`config.mk`:
```
export PLATFORM = ihp-sg13g2
export DESIGN_NAME = truth_table_sequencer
export DESIGN_NICKNAME = d
export VERILOG_FILES = /design/src/rtl/tt_pkg.sv /design/src/rtl/tt_settle_timer.sv /design/src/rtl/truth_table_sequencer.sv
export SDC_FILE = /design/constraint.sdc
export NUM_CORES = 1
export LEC_CHECK = 0
export BUFFER_PORTS_ARGS = -buffer_cell sg13g2_buf_2
export CAP_MARGIN = 40
export CORE_AREA = 18 18 81 84
export DETAILED_ROUTE_END_ITERATION = 16
export DIE_AREA = 0 0 99 102
export PLACE_DENSITY = 0.73
export SETUP_SLACK_MARGIN = 0.4
export SYNTH_ARGS = -nofsm -noshare
export SYNTH_HDL_FRONTEND = slang
export SYNTH_SLANG_ARGS = --single-unit
```
`constraint.sdc`:
```
create_clock -name clk -period 1.2 [get_ports clk]
set_input_delay 0.12 -clock clk [delete_from_list [all_inputs] [get_ports clk]]
set_output_delay 0.12 -clock clk [all_outputs]
set_load 0.005 [all_outputs]
```
`src/rtl/tt_pkg.sv`:
```
// Shared types and constants for the truth-table sequencer.
package tt_pkg;

  typedef enum logic [1:0] {
    IDLE,
    DRIVE,
    DONE
  } state_t;

  localparam int unsigned SETTLE_W = 4;

  function automatic int unsigned tt_width(input int unsigned n);
    return 32'd1 << n;
  endfunction

endpackage

```
`src/rtl/tt_settle_timer.sv`:
```
// Settle counter: counts enabled cycles and flags the last one of each
// SETTLE-cycle window, wrapping to zero on that cycle.
module tt_settle_timer
  import tt_pkg::*;
#(
  parameter int unsigned SETTLE = 2
) (
  input  logic clk,
  input  logic rst,
  input  logic clr,
  input  logic en,
  output logic terminal
);

  logic [SETTLE_W-1:0] count;

  assign terminal = (count == SETTLE_W'(SETTLE - 1));

  always_ff @(posedge clk or posedge rst) begin
    if (rst) begin
      count <= '0;
    end else if (clr) begin
      count <= '0;
    end else if (en) begin
      count <= terminal ? '0 : count + 1'b1;
    end
  end

endmodule

```
`src/rtl/truth_table_sequencer.sv`:
```
// Steps a stimulus vector through every combination and captures the
// function output into a truth table. Optional checker: TT_COMPARE_EN.
module truth_table_sequencer
  import tt_pkg::*;
#(
  parameter int unsigned N_IN   = 3,
  parameter int unsigned SETTLE = 2,
  localparam int unsigned W     = tt_width(N_IN)
) (
  input  logic            clk,
  input  logic            rst,
  input  logic            start,
  output logic [N_IN-1:0] dut_in,
  input  logic            dut_out,
  output logic            busy,
  output logic            done,
  output logic [W-1:0]    truth_table
`ifdef TT_COMPARE_EN
  ,
  input  logic [W-1:0]    expected,
  output logic            mismatch,
  output logic [N_IN-1:0] mismatch_idx
`endif
);

  state_t          state, state_next;
  logic [N_IN-1:0] index;
  logic            accept;
  logic            settled;
  logic            sample;
  logic            last;

  // start is only honoured outside a sweep; DONE restarts like IDLE.
  assign accept = start && (state != DRIVE);
  assign sample = (state == DRIVE) && settled;
  assign last   = (index == '1);

  tt_settle_timer #(.SETTLE(SETTLE)) u_timer (
    .clk      (clk),
    .rst      (rst),
    .clr      (accept),
    .en       (state == DRIVE),
    .terminal (settled)
  );

  always_ff @(posedge clk or posedge rst) begin
    if (rst) begin
      state <= IDLE;
    end else begin
      state <= state_next;
    end
  end

  always_comb begin
    state_next = state;
    case (state)
      IDLE, DONE: if (start) state_next = DRIVE;
      DRIVE:      if (sample && last) state_next = DONE;
      default:    state_next = IDLE;
    endcase
  end

  always_ff @(posedge clk or posedge rst) begin
    if (rst) begin
      index       <= '0;
      truth_table <= '0;
    end else if (accept) begin
      index       <= '0;
      truth_table <= '0;
    end else if (sample) begin
      truth_table[index] <= dut_out;
      if (!last) index <= index + 1'b1;
    end
  end

`ifdef TT_COMPARE_EN
  always_ff @(posedge clk or posedge rst) begin
    if (rst) begin
      mismatch     <= 1'b0;
      mismatch_idx <= '0;
    end else if (accept) begin
      mismatch     <= 1'b0;
      mismatch_idx <= '0;
    end else if (sample && !mismatch && (dut_out != expected[index])) begin
      mismatch     <= 1'b1;
      mismatch_idx <= index;
    end
  end
`endif

  assign dut_in = index;
  assign busy   = (state == DRIVE);
  assign done   = (state == DONE);

endmodule

```
# After elaboration in Yosys (flattened, before gate mapping)
# Index checks and enable logic that the tools add are counted.
# totals
in_bits	4
register_bits	17
elab_cells	40
# op_classes
muxes	14
order_cmp	2
addsub	2
eq_ne	8
n_reduce_logical	10
# ops
op	n
two-way mux 8 bit	2
two-way mux 4 bit	3
two-way mux 3 bit	3
bitwise mux 8 bit	1
adder 4 x 1 -> 4 bit (second input constant)	1
== test 4 x 1 -> 1 bit (second input constant)	1
logical AND 1 bit	4
< comparator 3 x 4 -> 1 bit (second input constant)	1
two-way mux 2 bit	2
!= test 2 x 1 -> 1 bit (second input constant)	2
!= test 2 bit (second input constant)	2
one-hot mux 2 bit (2 select lines)	1
AND reduction 2 bit	2
nonzero test 2 bit	2
adder 3 x 1 -> 3 bit (second input constant)	1
demux 1 bit (select 3 bit)	1
== test 3 bit (second input constant)	1
greater-or-equal comparator 3 x 1 -> 1 bit (second input constant)	1
== test 2 x 1 -> 1 bit (second input constant)	1
== test 2 bit (second input constant)	1
zero test 2 bit	1
OR reduction 2 bit	1
two-way mux 1 bit	1

# Depth between registers and ports, before layout
# Gate-level depths: netlist of run 1.
# logic_depth
word_depth	7
mapped_depth	6

# Cells and area by module
# A second synthesis of run 1 with hierarchy kept.
# unflattened
cells_unflattened	91
hier_area_um2	1632.9
# by_module_without_submodules
module	n_inst	seq_area_each_um2	cells_each	area_per_inst_um2
truth_table_sequencer	1	636.9	71	1286.4
tt_settle_timer	1	196.0	20	346.6

# Worst setup path before layout of run 1
# No wires, ideal clock.
# synth_path
path_kind	register to register
start	register index[2] (netlist: dut_in[2])
end	register truth_table[4]
required_time_ps	1083
setup_time_ps	117
path_stages_with_launch	5
path_slack_ps	270
t_arrival_ps	812
n_path_buf	0
path_cell_list	dfrbpq_1 nand3b_1 nor4_1 mux2_1 and2_1
# synth_between
elab_chain_cells	7
# synth_rtl
item	line_no	text
start, declared	truth_table_sequencer.sv:27	logic [N_IN-1:0] index;
start signal, assigned	truth_table_sequencer.sv:72	if (!last) index <= index + 1'b1;
< comparator 3 x 4 -> 1 bit (implied by the code) or greater-or-equal comparator 3 x 1 -> 1 bit (tied branches)	truth_table_sequencer.sv:71	truth_table[index] <= dut_out;
logical AND 1 bit (implied by the code)	truth_table_sequencer.sv:71	
two-way mux 1 bit (implied by the code)	truth_table_sequencer.sv:71	
demux 1 bit (select 3 bit) *	truth_table_sequencer.sv:71	
bitwise mux 8 bit *	truth_table_sequencer.sv:71	
two-way mux 8 bit *	truth_table_sequencer.sv:70	end else if (sample) begin
two-way mux 8 bit *	truth_table_sequencer.sv:67	end else if (accept) begin
end signal, assigned by index	truth_table_sequencer.sv:71	
end, declared	truth_table_sequencer.sv:17	output logic [W-1:0] truth_table
# Mark *: on every way between the ends. The rest lies on a longest branch, timed or not. The select of a mux whose other input is x is not followed.
# A chain may end at the register's enable or synchronous reset.

# Worst setup path after layout of run 1
# layout_path
start	register u_timer.count[2]
end	register truth_table[7]
# layout_between
elab_chain_cells	3
# layout_rtl
item	line_no	text
start, declared	tt_settle_timer.sv:15	logic [SETTLE_W-1:0] count;
start signal, assigned	tt_settle_timer.sv:25	count <= terminal ? '0 : count + 1'b1;
== test 4 x 1 -> 1 bit	tt_settle_timer.sv:17	assign terminal = (count == SETTLE_W'(SETTLE - 1));
logical AND 1 bit	truth_table_sequencer.sv:35	assign sample = (state == DRIVE) && settled;
nonzero test 2 bit (no source line)	n/a	
# Every way passes these cells.

==> results.json, run 1 <==
{
  "dpl_worst_slack_ps": 171,
  "period_needed_ps": 964,
  "gp_congestion": 0.456,
  "syn_nets": 98,
  "ios": 17,
  "clockBufferDepth": 2,
  "clock_latency_ps": 190,
  "wirelength_metal2_um": 1700,
  "cts_buffers": 5,
  "drive_gt1_frac": 0.399,
  "power.leakage_nw": 133,
  "cts.clk_slew.worst_paths_ps": 60,
  "fin_setup_tns_ps": 0,
  "finalCritPeriodShare": 0.803,
  "fin_nets": 141,
  "critPathCaptureType": "register",
  "multi_input_area_sq_um": 780,
  "status": "finished, final reports clean",
  "cts-root-buf": "buf_2",
  "io_buffers": 16,
  "setup_viol": 0,
  "syn_inst": 94,
  "worstSetupPathType": "reg -> reg",
  "drc": 0,
  "die_x_um": 99,
  "placed_cell_area_sq_um": 1770,
  "finalHoldViolCount": 0,
  "postRouteAntennaNets": 0,
  "netlist.area_leader.share": 0.516,
  "synth_largest_area_cell": "dfrbpq_1",
  "fmax_ghz": 1.04,
  "cp_cell_sequence": "or2_2, nor4_2, mux2_1, and2_1",
  "start_kind": "register",
  "path_max_fanout": 6,
  "synth_cell_type_count": 26,
  "n_antenna_cell": 0,
  "tightest_slew_ps": 227,
  "drv_fanout": 0,
  "area_growth_pct": 33.4,
  "clock_skew_ps": 6.84,
  "max_cap_viol_count": 0,
  "syn_area_sq_um": 1610,
  "ys_seq_area_frac": 0.516,
  "die-area_sq_um": 10100,
  "final.fill_count": 212,
  "hpwl_um": 2140,
  "final-seq-area_sq_um": 847,
  "row_count": 17,
  "grt_antenna_before_repair": 0,
  "core_sq_um": 4010,
  "cts_sinks": 17,
  "synth_ff_type": "dfrbpq_1",
  "r2r_slack_ps": 240,
  "routed_wl_um": 3180,
  "powerDensity_nw_per_um2": 1110,
  "rsz0062_at_grt": "yes",
  "critPathArrivalTime_ps": 1050,
  "wl_metal3_um": 1350,
  "drv_slew": 0,
  "route.metal4.wl_um": 126,
  "cts_tree": "built",
  "drt_pass1_iterations": 4,
  "n_tap_cell": 0,
  "ys.warnings.count": 1,
  "drt_iter0_markers": 39,
  "cp_slowest_cell": "dfrbpq_2",
  "min_path_type": "in -> reg",
  "p_total_mw": 2.38,
  "max-vdd-ir-drop_v": 0.00476,
  "final_area_sq_um": 2150,
  "overflow": 0,
  "vias": 863,
  "synth_seq_cells": 17,
  "grt_pass1_vias": 857,
  "relSlewSlack": 0.910,
  "vias_per_cell": 6.25,
  "synth_common_cells": "dfrbpq_1 (17), o21ai_1 (12)",
  "synth.most_common_cell": "dfrbpq_1",
  "syn_avg_cell_area_sq_um": 17.2,
  "start_util": 0.402,
  "die_h_um": 102,
  "worst_slack_ps": 236,
  "cp.required_ps": 1280,
  "cp_slowest_stage_delay_ps": 210,
  "grt_first_pass_wirelength_um": 5100,
  "track_usage": 0.0479,
  "post_drt_wl_per_cell_um": 23.0,
  "synth_area_leaders": "dfrbpq_1 (52%), o21ai_1 (6.7%), mux2_1 (4.5%), and2_1 (3.4%), nand3_1 (3.4%)",
  "cts-htree-levels": 2,
  "grt_max_degree": 9
}
final cells by class:
type / instances / area share
inverter: 3 / 0.0135
multi-input combinational: 70 / 0.363
clock buffer: 5 / 0.0211
sequential: 17 / 0.394
clock inverter: 3 / 0.00759
timing repair buffer: 40 / 0.202
final timing paths:
path                                              startpoint                    endpoint  cells past startpoint
min in group asynchronous                                rst        state[1]$_DFFE_PP0P_                      2
worst min-delay path                                   start       dut_in[2]$_DFFE_PP0P_                      2
max in group asynchronous                                rst  truth_table[5]$_DFFE_PP0P_                      3
worst max-delay path            u_timer.count[2]$_DFFE_PP0P_  truth_table[7]$_DFFE_PP0P_                      4
worst max register to register  u_timer.count[2]$_DFFE_PP0P_  truth_table[7]$_DFFE_PP0P_                      4
worst min register to register    truth_table[0]$_DFFE_PP0P_  truth_table[0]$_DFFE_PP0P_                      2
routing by layer:
metal | GRT usage | part of all wire
Metal5 | 0 | 0
Metal3 | 0.0717 | 0.43
Metal4 | 0.00282 | 0.040
Metal2 | 0.122 | 0.53
per-stage QoR:
stage / cells / util / hold slack (ps)
global placement: 112 / 0.441 / 276
CTS: 135 / 0.525 / 113
finish: 138 / 0.537 / 127
detailed placement: 112 / 0.441 / 284
global route: 138 / 0.537 / 103
floorplan: 94 / - / 192
kinds of logic after synthesis:
group,synth area share
AO/OA/AOI/OAI,0.112
buffers and inverters,0.0461
flip-flops,0.516
multiplexers,0.0450
AND/OR/NAND/NOR,0.280
critical path: cells and delay by family (launching register included):
family	cells	cell delay, ps
flops	1	210
mux	1	200
simple gates	3	450
state kept, by name (all words and copies together), names as in the netlist:
signal         flops
u_timer.count      4
truth_table        8
state              2
dut_in             3
report_power, final:
group	switching (mW)	internal [mW]	total [mW]
Sequential	0.0876	1.05	1.14
Combinational	0.460	0.562	1.02
Clock	0.131	0.0902	0.222
cell usage in the layout (no fill, tap or decap), drive strengths merged, types with 5 or more instances in the layout:
cell     n
buf     45
dfrbpq  17
o21ai   12
nand2    7
nand3    6
inv      6
nor2b    6
and2     6
nand2b   5
a21oi    5
repair_timing:
action	4_1_cts	5_1_grt
setup endpoints to repair	18	19
pin swaps	8	5
hold buffers	0	0
setup buffers	15	3
gates resized for setup	24	5
Note: power is estimated with default switching activity, not from simulation.
==> run 2, diff against run 1 <==
clock period = 0.9 ns   (was 1.2 ns; I/O delays follow)
==> run 2 against run 1 <==
Compared with the run above: the flow now finishes with violations (setup timing); flip-flop and latch count did not move; clock skew fell by 3.9 ps; power rose by 53%; combinational power rose by 78%; utilization rose by 8.7 points; die area did not move; worst hold slack got worse by 28 ps; sequential power rose by 35%; maximum frequency fell by 6.9%.
==> results.json, run 2 (synthesis results as in run 1) <==
{
  "finalHoldViolCount": 0,
  "cts-htree-levels": 2,
  "cts-root-buf": "buf_2",
  "clock_skew_ps": 2.99,
  "n_antenna_cell": 0,
  "vias": 942,
  "fin_nets": 173,
  "worst_r2r_endpoint": "dut_in[0]$_DFFE_PP0P_",
  "cpMostUsedCell": "buf_2",
  "failed_checks": "setup timing",
  "r2r-start": "state[1]$_DFFE_PP0P_",
  "clockBufferDepth": 2,
  "critPathCaptureType": "register",
  "critPathArrivalTime_ps": 1110,
  "max_cap_viol_count": 0,
  "powerDensity_nw_per_um2": 1460,
  "cts_sinks": 17,
  "area_growth_pct": 55.1,
  "status": "complete, but fails checks",
  "rsz0062_at_grt": "yes",
  "cp.required_ps": 980,
  "overflow": 0,
  "die_h_um": 102,
  "placed_cells": 133,
  "largest_reg_flops": 8,
  "regMostFlops": "truth_table",
  "grt_pass1_vias": 947,
  "cts.clk_slew.worst_paths_ps": 50,
  "die_x_um": 99,
  "routed_wl_um": 3850,
  "vias_per_cell": 5.54,
  "dpl_worst_slack_ps": -68.8,
  "relSlewSlack": 0.903,
  "start_util": 0.402,
  "grt_first_pass_wirelength_um": 6040,
  "r2r_cells": 7,
  "drv_fanout": 0,
  "grt_max_degree": 9,
  "max-vdd-ir-drop_v": 0.0240,
  "worstSetupPathType": "reg -> reg",
  "p_total_mw": 3.65,
  "postRouteAntennaNets": 0,
  "post_drt_wl_per_cell_um": 22.7,
  "finalCritPeriodShare": 1.15,
  "drive_gt1_frac": 0.400,
  "core_sq_um": 4010,
  "tightest_slew_ps": 244,
  "wirelength_metal2_um": 2100,
  "final_cell_mix": "buf_1 (37), buf_2 (29), o21ai_1 (12)",
  "drc": 0,
  "route.metal4.wl_um": 258,
  "cts_buffers": 5,
  "wl_metal3_um": 1500,
  "fmax_ghz": 0.966,
  "worst_slack_ps": -135,
  "hpwl_um": 2420,
  "cp_slowest_cell": "dfrbpq_1",
  "drv_slew": 0,
  "cp_cell_sequence": "buf_1, nand2b_2, buf_2, nor3_2, buf_2, nand3_1, nor2b_1",
  "min_path_type": "in -> async",
  "clock_latency_ps": 190,
  "start_kind": "register",
  "hold_ws_ps": 98.6,
  "n_tap_cell": 0,
  "power.leakage_nw": 113,
  "track_usage": 0.0560,
  "drt_pass1_iterations": 4,
  "cts_tree": "built",
  "r2r_slack_ps": -140,
  "final_common_cell": "buf_1",
  "cp_slowest_stage_delay_ps": 190,
  "grt_antenna_before_repair": 0,
  "drt_iter0_markers": 76,
  "gp_congestion": 0.452,
  "setup_viol": 19,
  "path_max_fanout": 3,
  "fin_cells": 170,
  "row_count": 17,
  "die-area_sq_um": 10100,
  "period_needed_ps": 1040,
  "io_buffers": 16,
  "ios": 17
}
[run 2: metal layers]
metal,track usage,vias to the layer above,part of all wire
Metal5,0,-,0
Metal3,0.0777,38,0.39
Metal2,0.154,410,0.54
Metal1,-,494,-
Metal4,0,0,0.067
[run 2: area by class of cell]
type	count	area (sq um)
timing repair buffer	72	780
multi-input combinational	70	782
sequential	17	847
clock inverter	3	16.3
inverter	3	30.8
fill	209	1510
clock buffer	5	45.4
[run 2: power by group]
group	switching [mW]	internal, mW	total, mW
registers	0.126	1.41	1.54
clock network	0.167	0.120	0.287
logic	0.742	1.08	1.82
[run 2: how the worst max path moves through the flow]
| stage | from | to | slack [ps] | cells past startpoint |
|---|---|---|---|---|
| floorplan | dut_in[2]$_DFFE_PP0P_ | truth_table[4]$_DFFE_PP0P_ | -20 | 4 |
| global placement | u_timer.count[3]$_DFFE_PP0P_ | truth_table[4]$_DFFE_PP0P_ | -20 | 4 |
| detailed placement | state[1]$_DFFE_PP0P_ | truth_table[6]$_DFFE_PP0P_ | -70 | 4 |
| CTS | state[1]$_DFFE_PP0P_ | busy | -80 | 7 |
| global route | state[1]$_DFFE_PP0P_ | dut_in[0]$_DFFE_PP0P_ | -200 | 7 |
| finish | state[1]$_DFFE_PP0P_ | dut_in[0]$_DFFE_PP0P_ | -140 | 7 |
[run 2: what timing repair did]
action | 4_1_cts | 5_1_grt
pin swaps | 18 | 8
endpoints found under the setup margin | 30 | 30
resized for setup | 23 | 13
setup buffers | 21 | 8
hold buffers | 0 | 0
[run 2: critical path: cells and delay by family (launching register included)]
family	cells	cell delay [ps]
buffers and inverters	3	280
DFF	1	190
and+or+nand+nor	4	440
[run 2: through the flow]
step	utilization	area (sq um)	setup TNS [ps]
global route	0.624	2500	-2210
global placement	0.486	1950	-49.8
floorplan	-	1670	-50.9
CTS	0.585	2340	-569
detailed placement	0.486	1950	-312
finish	0.624	2500	-1140
